`src/rtl/mult_pkg.sv`:
```
// -----------------------------------------------------------------------------
// mult_pkg
// Shared types for the sequential radix-4 Booth multiplier.
//   state_t       : controller states (IDLE, CALC, DONE)
//   booth_digit_t : one recoded radix-4 Booth digit, signed, range -2..+2
//   D_*           : named digit values used by the encoder and the addend mux
// -----------------------------------------------------------------------------
package mult_pkg;

  typedef enum logic [1:0] {
    IDLE = 2'd0,
    CALC = 2'd1,
    DONE = 2'd2
  } state_t;

  typedef logic signed [2:0] booth_digit_t;

  localparam booth_digit_t D_ZERO = 3'sb000;
  localparam booth_digit_t D_P1   = 3'sb001;
  localparam booth_digit_t D_P2   = 3'sb010;
  localparam booth_digit_t D_M2   = 3'sb110;
  localparam booth_digit_t D_M1   = 3'sb111;

endpackage

```
`src/rtl/booth_radix4_encoder.sv`:
```
// -----------------------------------------------------------------------------
// booth_radix4_encoder
// Combinational radix-4 Booth recoder. Maps one overlapping multiplier slice
// {b[2i+1], b[2i], b[2i-1]} to a digit in {-2,-1,0,+1,+2}.
// Ports:
//   slice_i : 3-bit overlapping multiplier slice
//   digit_o : recoded Booth digit
// -----------------------------------------------------------------------------
module booth_radix4_encoder
  import mult_pkg::*;
(
  input  logic [2:0]   slice_i,
  output booth_digit_t digit_o
);

  always_comb begin
    digit_o = D_ZERO;
    unique case (slice_i)
      3'b001, 3'b010: digit_o = D_P1;
      3'b011:         digit_o = D_P2;
      3'b100:         digit_o = D_M2;
      3'b101, 3'b110: digit_o = D_M1;
      default:        digit_o = D_ZERO;
    endcase
  end

endmodule

```
`src/rtl/booth_seq_multiplier.sv`:
```
// -----------------------------------------------------------------------------
// booth_seq_multiplier
// Sequential radix-4 Booth multiplier, one digit per clock, signed or unsigned.
// Fixed latency: out_valid rises WIDTH/2+1 edges after the accepting edge.
// Ports:
//   clk, reset           : clock, synchronous active-high reset
//   in_valid / in_ready  : operand handshake (ready only while idle)
//   a, b, is_signed      : multiplicand, multiplier, operand interpretation
//   out_valid / out_ready: result handshake (valid only while done)
//   product              : registered 2*WIDTH-bit product
// -----------------------------------------------------------------------------
module booth_seq_multiplier
  import mult_pkg::*;
#(
  parameter int WIDTH = 32
) (
  input  logic                 clk,
  input  logic                 reset,
  input  logic                 in_valid,
  output logic                 in_ready,
  input  logic [WIDTH-1:0]     a,
  input  logic [WIDTH-1:0]     b,
  input  logic                 is_signed,
  output logic                 out_valid,
  input  logic                 out_ready,
  output logic [2*WIDTH-1:0]   product
);

  localparam int NDIG  = WIDTH / 2 + 1;
  localparam int CNT_W = $clog2(WIDTH / 2 + 2);
  localparam int ACC_W = 2 * WIDTH + 2;
  localparam logic [CNT_W-1:0] LAST = CNT_W'(NDIG - 1);

  state_t                    state_q, state_d;
  logic signed [WIDTH+1:0]   a_q, a_d;
  // Extended multiplier with an implicit 0 appended below the LSB; it shifts
  // right by two each CALC cycle so the current slice is always b_q[2:0].
  logic        [WIDTH+2:0]   b_q, b_d;
  logic        [CNT_W-1:0]   cnt_q, cnt_d;
  logic signed [ACC_W-1:0]   acc_q, acc_d;
  logic        [2*WIDTH-1:0] prod_q, prod_d;

  booth_digit_t              digit;
  logic signed [ACC_W-1:0]   a_wide;
  logic signed [ACC_W-1:0]   addend;

  booth_radix4_encoder u_enc (
    .slice_i (b_q[2:0]),
    .digit_o (digit)
  );

  // Addends enter at weight 2^WIDTH and the accumulator is pre-shifted by 2
  // each step, so after WIDTH/2+1 digits the accumulator equals A*B exactly
  // with no bits lost off the bottom.
  always_comb begin
    a_wide = {{WIDTH{a_q[WIDTH+1]}}, a_q};
    unique case (digit)
      D_P1:    addend = a_wide <<< WIDTH;
      D_P2:    addend = a_wide <<< (WIDTH + 1);
      D_M1:    addend = -(a_wide <<< WIDTH);
      D_M2:    addend = -(a_wide <<< (WIDTH + 1));
      default: addend = '0;
    endcase
  end

  always_comb begin
    state_d   = state_q;
    a_d       = a_q;
    b_d       = b_q;
    cnt_d     = cnt_q;
    acc_d     = acc_q;
    prod_d    = prod_q;
    in_ready  = (state_q == IDLE);
    out_valid = (state_q == DONE);
    unique case (state_q)
      IDLE: begin
        if (in_valid) begin
          a_d     = is_signed ? {{2{a[WIDTH-1]}}, a} : {2'b00, a};
          b_d     = {(is_signed ? {2{b[WIDTH-1]}} : 2'b00), b, 1'b0};
          cnt_d   = '0;
          acc_d   = '0;
          state_d = CALC;
        end
      end
      CALC: begin
        acc_d = (acc_q >>> 2) + addend;
        b_d   = {2'b00, b_q[WIDTH+2:2]};
        cnt_d = cnt_q + 1'b1;
        if (cnt_q == LAST) begin
          prod_d  = acc_d[2*WIDTH-1:0];
          state_d = DONE;
        end
      end
      DONE: begin
        if (out_ready) state_d = IDLE;
      end
      default: state_d = IDLE;
    endcase
  end

  always_ff @(posedge clk) begin
    if (reset) begin
      state_q <= IDLE;
      a_q     <= '0;
      b_q     <= '0;
      cnt_q   <= '0;
      acc_q   <= '0;
      prod_q  <= '0;
    end else begin
      state_q <= state_d;
      a_q     <= a_d;
      b_q     <= b_d;
      cnt_q   <= cnt_d;
      acc_q   <= acc_d;
      prod_q  <= prod_d;
    end
  end

  assign product = prod_q;

endmodule

```
`config.mk`:
```
export PLATFORM = ihp-sg13g2
export DESIGN_NAME = booth_seq_multiplier
export DESIGN_NICKNAME = d
export VERILOG_FILES = /design/src/rtl/mult_pkg.sv /design/src/rtl/booth_radix4_encoder.sv /design/src/rtl/booth_seq_multiplier.sv
export SDC_FILE = /design/constraint.sdc
export NUM_CORES = 1
export LEC_CHECK = 0
export BUFFER_PORTS_ARGS = -buffer_cell sg13g2_buf_2
export CAP_MARGIN = 20
export CORE_MARGIN = 30
export CORE_UTILIZATION = 40
export CTS_CLUSTER_DIAMETER = 80
export DETAILED_ROUTE_END_ITERATION = 8
export MAX_ROUTING_LAYER = Metal4
export SYNTH_ARGS = -nofsm -noshare
export SYNTH_HDL_FRONTEND = slang
export SYNTH_SLANG_ARGS = --single-unit
```
`constraint.sdc`:
```
create_clock -name clk -period 3.9 [get_ports clk]
set_input_delay 0.195 -clock clk [delete_from_list [all_inputs] [get_ports clk]]
set_output_delay 0.195 -clock clk [all_outputs]
set_load 0.03 [all_outputs]
```
==> metrics.md, run 1 <==
| Metric | Value |
|---|---|
| Result of the run | `finished, final reports clean` |
| Hold bufs inserted after CTS | `0` |
| Total I/O pin count | `135` |
| Slew @ Worst Pin | `0.567 ns` |
| Number of endpoints failing setup at the final stage | `0` |
| Metal2 Usage GRT | `19.2%` |
| Fin. Hold Viols | `0` |
| Resized Gates After CTS | `0` |
| Area of combinational cells with multiple inputs | `0.0116 mm^2` |
| Starting Density | `40.5%` |
| Total number of clock tree sinks | `202` |
| Dpl hpwl | `41700 um` |
| Vias in the first global route | `12.1k` |
| Total grt overflow | `0` |
| Number of diodes | `0` |
| GR Util All Layers | `10.1%` |
| Power density relative to cell area | `193 mW/mm^2` |
| Register cell area after layout | `0.00990 mm^2` |
| Final Max Slew Viols | `0` |
| Post-detailed-routing wire length | `51800 um` |
| Worst Setup End Kind | `flip-flop` |
| RSZ-0062 raised after global routing | `no` |
| Cell Area, Placed | `0.0256 mm^2` |
| VDD IR max | `4.81 mV` |
| Vias | `12.3k` |
| Global-route wire length before repair | `80600 um` |
| GRT Max-Usage Layer | `Metal2` |
| Crit path required time | `4.08 ns` |
| Area of the core region | `0.0572 mm^2` |
| Netlist Area Pre-Place | `0.0232 mm^2` |
| Maximum number of pins on one net before global-route repair | `9` |
| Antenna violations before repair | `0` |
| Worst-case setup margin in the final layout | `0.443 ns` |
| Area Growth Syn to Fin | `17.2%` |
| Finished layout cell area | `0.0272 mm^2` |
| DIE HEIGHT | `301 um` |
| Clock Tree Buf Depth | `3` |
| Number of tapcells | `0` |
| Fin Clk Skew | `0.00621 ns` |
| Nets | `2108` |
| Mean post-synth cell area | `13.9 um^2` |
| Number of H-tree levels | `2` |
| Synthesized flop and latch total | `202` |
| Arrival @ worst endpoint | `3.64 ns` |
| Most area-consuming cells after synthesis | `dfrbpq_1 43%, nand2_1 8.4%, a21oi_1 8.3%` |
| Yosys top cell by area | `dfrbpq_1` |
| First DRT Iteration DRCs | `738` |
| Biggest fanout along the worst timing path | `8` |
| Max capacitance violation total | `0` |
| Drt first pass iters | `4` |
| Final antenna-violating net count | `0` |
| Clock tree from TritonCTS | `done` |
| Clock root cell | `buf_8` |
| Final worst path period need | `3.46 ns` |
| Share of post-route cells with drive strength above 1 | `9.59%` |
| Worst-path clk slew | `0.03 ns` |
| Filler Cell Count | `3510` |
| Routability congestion estimate | `0.680` |
| Post-detailed-route DRC marker count | `0` |
| Port Buffer Count | `134` |
| Max-fanout violation count | `0` |
| Synth warn | `1` |
| Number of cells produced by synthesis | `1671` |
| Critical Path Start Type | `flip-flop` |
| Worst hold path class | `input port to flip-flop` |
| Max-slew headroom | `77.4%` |
| Yosys cell types | `36` |
| Final TNS setup | `0 ns` |
| Drt wl/cell | `25.3 um` |
| FMAX | `289 MHz` |
| Clock latency reported for the late side of the worst-skew pair | `0.31 ns` |
| Metal3 usage | `10.9%` |
| Row Count | `63` |
| Final worst-path cycle share | `88.6%` |
| Leakage Power | `1980 nW` |
| Metal4 Use GR | `0.104%` |
| Post-synth top area share | `42.7%` |
| Clock buffers created by TritonCTS | `33` |
| Type of the worst setup path | `flip-flop to flip-flop` |
| Placement-stage worst setup slack | `0.478 ns` |
| Overall die area | `0.0904 mm^2` |
| Proportion of synthesized chip area in sequential cells | `42.7%` |
| Horizontal die dimension | `301 um` |
| DR vias/cell | `6.02` |
| Post-CTS setup buffer count | `0` |
[synthesized netlist by cell type, drive strengths merged]
| cell type | n |
|---|---|
| a21o | 31 |
| a21oi | 214 |
| a221oi | 29 |
| a22oi | 76 |
| and2 | 25 |
| and3 | 12 |
| and4 | 4 |
| buf | 166 |
| dfrbpq | 202 |
| inv | 52 |
| mux2 | 4 |
| nand2 | 270 |
| nand2b | 22 |
| nand3 | 41 |
| nand3b | 6 |
| nand4 | 13 |
| nor2 | 213 |
| nor2b | 28 |
| nor3 | 59 |
| nor4 | 29 |
| o21ai | 94 |
| or2 | 20 |
| or3 | 4 |
| or4 | 9 |
| tiehi | 1 |
| xnor2 | 32 |
| xor2 | 15 |
[final cells by class]
| cell class | count | share of cell area (%) |
|---|---|---|
| timing repair buffer | 298 | 8.89 |
| sequential | 202 | 36.4 |
| clock inverter | 4 | 0.0868 |
| inverter | 52 | 1.05 |
| tie | 202 | 5.40 |
| clock buffer | 36 | 5.61 |
| multi-input combinational | 1250 | 42.6 |
[where the power goes]
group,switching [mW],internal (mW),total (mW)
sequential,0.0316,2.87,2.90
clock,0.649,1.24,1.90
combinational,0.306,0.153,0.459
total,0.987,4.27,5.26
[stage by stage]
stage                     cells  hold WS (ns)  total power [mW]  util [%]
after floorplan            1872         0.274              3.26         -
after global placement     2004         0.287              3.37      44.8
after detailed placement   2004         0.292              3.38      44.8
after CTS                  2044        0.0283              5.27      47.5
after global routing       2044        0.0291              5.41      47.5
final                      2044        0.0556              5.26      47.5
[critical path, stage by stage, from the launching register on]
cell,delay (ns)
dfrbpq_1,0.25
buf_1,0.17
or2_1,0.21
buf_1,0.15
a21oi_1,0.10
nor4_1,0.08
a221oi_1,0.25
o21ai_1,0.15
nor4_1,0.22
nor4_2,0.11
a221oi_1,0.29
a21oi_2,0.15
a221oi_1,0.32
nand3b_1,0.19
nand3_1,0.19
and2_1,0.14
nor4_2,0.16
mux2_1,0.19
o21ai_1,0.03
[state kept, by name (all words and copies together) (netlist names)]
register,flops
b_q,34
product,64
state_q,2
acc_q,64
a_q,33
cnt_q,5
[layout by cell type (no fill, tap or decap), drive strengths merged, types with 31 or more instances in the layout]
master  netlist  final
a21o         31     31
a21oi       214    214
a22oi        76     76
buf         166    334
dfrbpq      202    202
inv          52     56
nand2       270    270
nand3        41     41
nor2        213    213
nor3         59     59
o21ai        94     94
tiehi         1    202
xnor2        32     32
[worst paths after layout]
| check | from | end | slack [ns] | cells past startpoint |
|---|---|---|---|---|
| max | b_q[0] | acc_q[64] | 0.44 | 18 |
| min | a[17] | a_q[17] | 0.06 | 3 |
| max reg2reg | b_q[0] | acc_q[64] | 0.44 | 18 |
| min reg2reg | product[43] | product[43] | 0.30 | 2 |
[kinds of logic (layout without fill, tap and decap cells)]
group / after synthesis / after routing / synth area share, %
compound gates: 444 / 444 / 19.2
xor+xnor: 47 / 47 / 2.94
buf+inv: 218 / 390 / 7.38
flops: 202 / 202 / 42.7
mux: 4 / 4 / 0.313
other cells: 1 / 202 / 0.0313
simple gates: 755 / 755 / 27.4
[layer usage]
metal / vias up / routed length (um)
Metal1: 6407 / -
Metal2: 5557 / 28300
Metal3: 345 / 21400
Metal4: 0 / 2020
Metal5: - / 0
Power figures use the tool's default switching activity.
==> inputs of run 2 (changes only) <==
--- a/config.mk
+++ b/config.mk
@@ -7,11 +7,14 @@
 export LEC_CHECK = 0
 export BUFFER_PORTS_ARGS = -buffer_cell sg13g2_buf_2
 export CAP_MARGIN = 20
+export CELL_PAD_IN_SITES_DETAIL_PLACEMENT = 0
+export CELL_PAD_IN_SITES_GLOBAL_PLACEMENT = 1
 export CORE_MARGIN = 30
 export CORE_UTILIZATION = 40
 export CTS_CLUSTER_DIAMETER = 80
 export DETAILED_ROUTE_END_ITERATION = 8
 export MAX_ROUTING_LAYER = Metal4
+export PLACE_DENSITY_LB_ADDON = 0.1
 export SYNTH_ARGS = -nofsm -noshare
 export SYNTH_HDL_FRONTEND = slang
 export SYNTH_SLANG_ARGS = --single-unit
==> metrics.md, run 2 (synthesis gave the netlist of run 1 again) <==
| Metric | Value |
|---|---|
| Slew @ Worst Pin | `0.474 ns (was 0.567 ns)` |
| Final worst path period need | `3.48 ns (was 3.46 ns)` |
| Drt wl/cell | `26.1 um (was 25.3 um)` |
| Tightest hold margin | `0.0565 ns (was 0.0556 ns)` |
| Number of tapcells | `0 (unchanged)` |
| First DRT Iteration DRCs | `612 (was 738)` |
| Number of cells on the critical path | `19 (was 18)` |
| Arrival @ worst endpoint | `3.65 ns (was 3.64 ns)` |
| Number of H-tree levels | `2 (unchanged)` |
| Filler Cell Count | `3595 (was 3510)` |
| Post-detailed-routing wire length | `53600 um (was 51800 um)` |
| Port Buffer Count | `134 (unchanged)` |
| Clock buffers created by TritonCTS | `33 (unchanged)` |
| Fin. Hold Viols | `0 (unchanged)` |
| Register cell area after layout | `0.00990 mm^2 (unchanged)` |
| Metal3 WL | `22600 um (was 21400 um)` |
| Biggest fanout along the worst timing path | `8 (unchanged)` |
| Total grt overflow | `0 (unchanged)` |
| Dpl hpwl | `43300 um (was 41700 um)` |
| Global-route wire length before repair | `83800 um (was 80600 um)` |
| Gate family responsible for the most delay along the worst path | `compound AO/OA/AOI/OAI gates (was simple AND/OR/NAND/NOR gates)` |
| Drt first pass iters | `5 (was 4)` |
| Resized Gates After CTS | `0 (unchanged)` |
| Antenna violations before repair | `0 (unchanged)` |
| Clock root cell | `buf_8 (unchanged)` |
| Final antenna-violating net count | `0 (unchanged)` |
| Vias in the first global route | `12.5k (was 12.1k)` |
| Worst Reg-to-Reg Cells | `19 (was 18)` |
| Worst Setup End Kind | `flip-flop (unchanged)` |
| Row Count | `63 (unchanged)` |
| Overall die area | `0.0904 mm^2 (unchanged)` |
| VDD IR max | `5.38 mV (was 4.81 mV)` |
| Min-Delay Path Depth | `3 (unchanged)` |
| Fin Clk Skew | `0.0171 ns (was 0.00621 ns)` |
| Top layer in use | `Metal4 (unchanged)` |
| Final Max Slew Viols | `0 (unchanged)` |
| Final TNS setup | `0 ns (unchanged)` |
| Area of combinational cells with multiple inputs | `0.0116 mm^2 (unchanged)` |
| FMAX | `288 MHz (was 289 MHz)` |
| Post-CTS setup buffer count | `0 (unchanged)` |
| Final worst-path cycle share | `89.1% (was 88.6%)` |
| CP cell instances | `buf_1 > or2_1 > buf_1 > buf_1 > a221oi_1 > a221oi_1 > nand2_2 > a221oi_1 > or4_1 > a21oi_1 > a221oi_1 > a21oi_2 > a221oi_1 > nand3b_1 > nand3_1 > and2_1 > nor4_2 > mux2_1 > o21ai_1 (was buf_1 > or2_1 > buf_1 > a21oi_1 > nor4_1 > a221oi_1 > o21ai_1 > nor4_1 > nor4_2 > a221oi_1 > a21oi_2 > a221oi_1 > nand3b_1 > nand3_1 > and2_1 > nor4_2 > mux2_1 > o21ai_1)` |
| Max-slew headroom | `81.1% (was 77.4%)` |
| Total I/O pin count | `135 (unchanged)` |
| DIE HEIGHT | `301 um (unchanged)` |
| Slowest stage cell on the critical path | `a221oi_1 (unchanged)` |
| Leakage Power | `1960 nW (was 1980 nW)` |
| Clock tree from TritonCTS | `done (unchanged)` |
| DR vias/cell | `5.85 (was 6.02)` |
| Vias | `12.0k (was 12.3k)` |
| Result of the run | `finished, final reports clean (unchanged)` |
| Number of endpoints failing setup at the final stage | `0 (unchanged)` |
| Crit path required time | `4.07 ns (was 4.08 ns)` |
| Area of the core region | `0.0572 mm^2 (unchanged)` |
| Hold bufs inserted after CTS | `0 (unchanged)` |
| Power density relative to cell area | `192 mW/mm^2 (was 193 mW/mm^2)` |
| Bufs and invs on worst path | `3 (was 2)` |
| Nets | `2115 (was 2108)` |
| Maximum number of pins on one net before global-route repair | `9 (unchanged)` |
| Starting Density | `40.5% (unchanged)` |
| RSZ-0062 raised after global routing | `no (unchanged)` |
| Routability congestion estimate | `0.639 (was 0.680)` |
| Type of the worst setup path | `flip-flop to flip-flop (unchanged)` |
| Clock latency reported for the late side of the worst-skew pair | `0.31 ns (about the same)` |
| Max capacitance violation total | `0 (unchanged)` |
| Post-detailed-route DRC marker count | `0 (unchanged)` |
| Critical Path Start Type | `flip-flop (unchanged)` |
| Total number of clock tree sinks | `202 (unchanged)` |
| Max-fanout violation count | `0 (unchanged)` |
| Area Growth Syn to Fin | `17.2% (about the same)` |
| Critical Path Most Common Cell | `a221oi_1 (unchanged)` |
| Crit path largest cell delay | `0.32 ns (about the same)` |
| Worst-path clk slew | `0.03 ns (about the same)` |
| WL Metal4 | `1420 um (was 2020 um)` |
| Share of post-route cells with drive strength above 1 | `9.61% (was 9.59%)` |
| Most common cell after layout, fill and taps aside | `nand2_1 (unchanged)` |
| Number of diodes | `0 (unchanged)` |
| GR Util All Layers | `10.6% (was 10.1%)` |
| Commonest cells after routing, fill and taps aside | `267 x nand2_1, 212 x a21oi_1, 210 x nor2_1 (unchanged)` |
| Worst hold path class | `input port to flip-flop (unchanged)` |
| Horizontal die dimension | `301 um (unchanged)` |
| Clock Tree Buf Depth | `3 (unchanged)` |
| Post-route Metal2 wirelength | `29600 um (was 28300 um)` |
-- run 2: cell count changes in the layout (fill, tap and decap cells not counted) --
cell / change
inv_1: -2
inv_4: +2
buf_4: -1
buf_1: +8
buf_8: +1
buf_16: -2
inv_2: +1
-- run 2: layout make-up --
| type | instances | area share (%) |
|---|---|---|
| inverters | 52 | 1.05 |
| repair buffers | 305 | 9.05 |
| flip-flops and latches | 202 | 36.4 |
| clock buffers | 35 | 5.36 |
| tie cells | 202 | 5.40 |
| multi-input cells | 1250 | 42.6 |
| clock inverters | 5 | 0.154 |
-- run 2: per-layer routing --
metal   track usage (%)  vias up
Metal1                -     6410
Metal5                -        -
Metal4            0.123        0
Metal2             19.7     5359
Metal3             11.7      220
-- run 2: where the power goes --
part | switching, mW | internal (mW)
sequential | 0.0332 | 2.87
clock | 0.650 | 1.19
combinational | 0.308 | 0.153
total | 0.991 | 4.22
-- run 2: final timing paths --
| check | slack [ns] | to | start |
|---|---|---|---|
| setup / recovery | 0.42 | acc_q[64] | b_q[0] |
| hold / removal | 0.06 | a_q[16] | a[16] |
| setup reg to reg | 0.42 | acc_q[64] | b_q[0] |
| hold reg to reg | 0.30 | product[45] | product[45] |
-- run 2: through the flow --
stage / power, mW / utilization (%) / cell area (um^2) / setup slack (ns) / instances
floorplan: 3.26 / - / 24600 / 1.16 / 1872
global placement: 3.38 / 44.9 / 25700 / 0.584 / 2011
detailed placement: 3.38 / 44.9 / 25700 / 0.496 / 2011
CTS: 5.24 / 47.5 / 27200 / 0.463 / 2051
global route: 5.38 / 47.5 / 27200 / 0.0825 / 2051
finish: 5.21 / 47.5 / 27200 / 0.424 / 2051
-- run 2: tightest hold or removal path, stage by stage --
cell and delay, ns:
buf_2 0.06, nand2_1 0.03, a21oi_1 0.05
==> inputs of run 3 (changes only) <==
--- a/config.mk
+++ b/config.mk
@@ -5,6 +5,7 @@
 export SDC_FILE = /design/constraint.sdc
 export NUM_CORES = 1
 export LEC_CHECK = 0
+export ABC_AREA = 1
 export BUFFER_PORTS_ARGS = -buffer_cell sg13g2_buf_2
 export CAP_MARGIN = 20
 export CELL_PAD_IN_SITES_DETAIL_PLACEMENT = 0
@@ -15,6 +16,7 @@
 export DETAILED_ROUTE_END_ITERATION = 8
 export MAX_ROUTING_LAYER = Metal4
 export PLACE_DENSITY_LB_ADDON = 0.1
+export SKIP_LAST_GASP = 1
 export SYNTH_ARGS = -nofsm -noshare
 export SYNTH_HDL_FRONTEND = slang
 export SYNTH_SLANG_ARGS = --single-unit
==> constraint.sdc (replaced) <==
create_clock -name clk -period 3.9 [get_ports clk]
set_input_delay 0.195 -clock clk [delete_from_list [all_inputs] [get_ports clk]]
set_output_delay 0.195 -clock clk [all_outputs]
set_load 0.05 [all_outputs]
==> metrics.md, run 3 <==
| Metric | Value |
|---|---|
| Tightest hold margin | `0.0595 ns (was 0.0565 ns)` |
| Yosys top cell by area | `dfrbpq_1 (unchanged)` |
| Cell Area, Placed | `0.0231 mm^2 (was 0.0257 mm^2)` |
| Post-layout util | `50.0% (was 47.5%)` |
| VDD IR max | `4.03 mV (was 5.38 mV)` |
| Yosys cell types | `29 (was 36)` |
| Crit path required time | `4.08 ns (was 4.07 ns)` |
| Max-fanout violation count | `0 (unchanged)` |
| Total grt overflow | `0 (unchanged)` |
| Area of the core region | `0.0499 mm^2 (was 0.0572 mm^2)` |
| Worst-path clk slew | `0.03 ns (about the same)` |
| Starting Density | `40.2% (was 40.5%)` |
| Worst reg2reg path startpoint | `a_q[1] (was b_q[0])` |
| Clock latency reported for the late side of the worst-skew pair | `0.31 ns (about the same)` |
| Clock buffers created by TritonCTS | `32 (was 33)` |
| Worst-case setup margin in the final layout | `0.292 ns (was 0.424 ns)` |
| Share of post-route cells with drive strength above 1 | `13.0% (was 9.61%)` |
| Commonest cells after routing, fill and taps aside | `213 x nand2_1, 213 x a21oi_1, 202 x tiehi (was 267 x nand2_1, 212 x a21oi_1, 210 x nor2_1)` |
| Post-detailed-route DRC marker count | `0 (unchanged)` |
| DR vias/cell | `5.28 (was 5.85)` |
| Worst Reg-to-Reg Cells | `42 (was 19)` |
| Fin Clk Skew | `0.0128 ns (was 0.0171 ns)` |
| Maximum number of pins on one net before global-route repair | `9 (unchanged)` |
| Routability congestion estimate | `0.642 (was 0.639)` |
| Post-detailed-routing wire length | `42400 um (was 53600 um)` |
| Reg2reg end | `acc_q[65] (was acc_q[64])` |
| Biggest fanout along the worst timing path | `3 (was 8)` |
| Final antenna-violating net count | `0 (unchanged)` |
| Arrival @ worst endpoint | `3.79 ns (was 3.65 ns)` |
| Nets | `1917 (was 2115)` |
| Synthesized flop and latch total | `202 (unchanged)` |
| Row Count | `59 (was 63)` |
| Synth warn | `1 (unchanged)` |
| Primary FF master, synth | `dfrbpq_1 (unchanged)` |
| First DRT Iteration DRCs | `324 (was 612)` |
| Worst hold path class | `input port to flip-flop (unchanged)` |
| Type of the worst setup path | `flip-flop to flip-flop (unchanged)` |
| Drt wl/cell | `22.9 um (was 26.1 um)` |
| Mean post-synth cell area | `14.5 um^2 (was 13.9 um^2)` |
| FMAX | `277 MHz (was 288 MHz)` |
| Final worst-path cycle share | `92.5% (was 89.1%)` |
| Max-slew headroom | `83.5% (was 81.1%)` |
| Final worst path period need | `3.61 ns (was 3.48 ns)` |
| Total I/O pin count | `135 (unchanged)` |
| Proportion of synthesized chip area in sequential cells | `49.3% (was 42.7%)` |
| Max capacitance violation total | `0 (unchanged)` |
| Clock tree from TritonCTS | `done (unchanged)` |
| Leakage Power | `1660 nW (was 1960 nW)` |
| Critical Path Start Type | `flip-flop (unchanged)` |
| Final Max Slew Viols | `0 (unchanged)` |
| RSZ-0062 raised after global routing | `yes (was no)` |
| DIE HEIGHT | `284 um (was 301 um)` |
| Antenna violations before repair | `0 (unchanged)` |
| Post-synth top area share | `49.3% (was 42.7%)` |
| Crit path largest cell delay | `0.19 ns (was 0.32 ns)` |
| Slew @ Worst Pin | `0.414 ns (was 0.474 ns)` |
| Slowest stage cell on the critical path | `nand3_1 (was a221oi_1)` |
| Number of H-tree levels | `2 (unchanged)` |
| Vias in the first global route | `10.3k (was 12.5k)` |
| Overall die area | `0.0806 mm^2 (was 0.0904 mm^2)` |
| Instance count after placement with tap cells included | `1769 (was 2011)` |
| Fin. Hold Viols | `0 (unchanged)` |
| Vias | `9782 (was 12.0k)` |
| Most instantiated library cell after synthesis | `nand2_1 (unchanged)` |
| Drt first pass iters | `4 (was 5)` |
| Endpoint of the worst setup timing path | `acc_q[65] (was acc_q[64])` |
| Placement-stage worst setup slack | `0.0882 ns (was 0.496 ns)` |
| Clock Tree Buf Depth | `3 (unchanged)` |
| Finished layout cell area | `0.0249 mm^2 (was 0.0272 mm^2)` |
| Crit path launch | `a_q[1] (was b_q[0])` |
| Power density relative to cell area | `209 mW/mm^2 (was 192 mW/mm^2)` |
| Global-route wire length before repair | `65300 um (was 83800 um)` |
| Worst Setup End Kind | `flip-flop (unchanged)` |
| Horizontal die dimension | `284 um (was 301 um)` |
| Area Growth Syn to Fin | `24.3% (was 17.2%)` |
| Total number of clock tree sinks | `202 (unchanged)` |
| Most frequent cells after synthesis | `218 x nand2_1, 215 x a21oi_1, 202 x dfrbpq_1, 139 x o21ai_1, 127 x inv_1 (was 267 x nand2_1, 212 x a21oi_1, 210 x nor2_1, 202 x dfrbpq_1, 126 x buf_1)` |
| Netlist Area Pre-Place | `0.0201 mm^2 (was 0.0232 mm^2)` |
| Result of the run | `finished, final reports clean (unchanged)` |
| Dpl hpwl | `33500 um (was 43300 um)` |
| Non-filler instance count after layout | `1852 (was 2051)` |
| GR Util All Layers | `9.31% (was 10.6%)` |
| Critical Path Most Common Cell | `nand2_2 (was a221oi_1)` |
| Number of endpoints failing setup at the final stage | `0 (unchanged)` |
| Clock root cell | `buf_8 (unchanged)` |
| Number of cells produced by synthesis | `1385 (was 1671)` |
| Number of diodes | `0 (unchanged)` |
| Number of tapcells | `0 (unchanged)` |
| Register-to-register path setup slack | `0.29 ns (was 0.42 ns)` |
| Port Buffer Count | `134 (unchanged)` |
| Most area-consuming cells after synthesis | `dfrbpq_1 49%, a21oi_1 9.7%, nand2_1 7.9% (was dfrbpq_1 43%, nand2_1 8.4%, a21oi_1 8.3%)` |
-- run 3: cell families (layout without fill, tap and decap cells) --
kind of cell	after synthesis	in the layout	synth area share, %
simple gates	492	492	20.2
xor+xnor	54	54	3.91
buf+inv	220	486	6.92
compound gates	416	416	19.6
other cells	1	202	0.0362
flops	202	202	49.3
-- run 3: per-layer routing --
metal   GRT usage, %  wire length, um  up-vias
Metal5             -                0        -
Metal2          15.6            22400     4244
Metal3          11.7            19700       49
Metal1             -                -     5489
Metal4             0              255        0
-- run 3: worst min-delay path by stage --
stage	from	endpoint	slack (ns)	depth (start not counted)
2_1_floorplan	acc_q[2]	product[0]	0.27	2
4_1_cts	a[15]	a_q[15]	0.03	3
3_3_place_gp	product[7]	product[7]	0.28	2
3_5_place_dp	product[6]	product[6]	0.28	2
6_report	a[21]	a_q[21]	0.06	3
5_1_grt	a[15]	a_q[15]	0.02	3
-- run 3: critical path, delay by kind of cell, from the launching register on --
family                    cells  cell delay [ns]
AOI/OAI and AO/OA             1             0.08
xor gates and xnor gates      1             0.10
buffers and inverters         5             0.24
DFF                           1             0.18
and+or+nand+nor              35             2.88
-- run 3: area by class of cell --
| cell class | count | area, um^2 |
|---|---|---|
| fillers | 3029 | 25000 |
| flip-flops and latches | 202 | 9910 |
| multi-input cells | 962 | 8830 |
| repair buffers | 314 | 2530 |
| tie cells | 202 | 1470 |
| clock buffers | 34 | 1410 |
| inverters | 134 | 749 |
| clock inverters | 4 | 34.5 |
-- run 3: what timing repair did --
action / CTS / global route
endpoints found under the hold margin: 0 / 0
hold buffers: 0 / 0
resized for setup: 0 / 23
setup endpoints to repair: 0 / 14
setup buffers: 0 / 45
-- run 3: stage by stage --
| stage | total power [mW] | TNS, ns |
|---|---|---|
| 5_1_grt | 5.40 | -0.0206 |
| 2_1_floorplan | 3.29 | 0 |
| 6_report | 5.22 | 0 |
| 3_5_place_dp | 3.43 | 0 |
| 3_3_place_gp | 3.43 | 0 |
| 4_1_cts | 5.23 | 0 |
-- run 3: power breakdown --
group | internal (mW) | total, mW | switching, mW
Combinational | 0.186 | 0.492 | 0.306
Sequential | 2.90 | 2.94 | 0.0403
Clock | 1.16 | 1.79 | 0.631
Total | 4.24 | 5.22 | 0.977
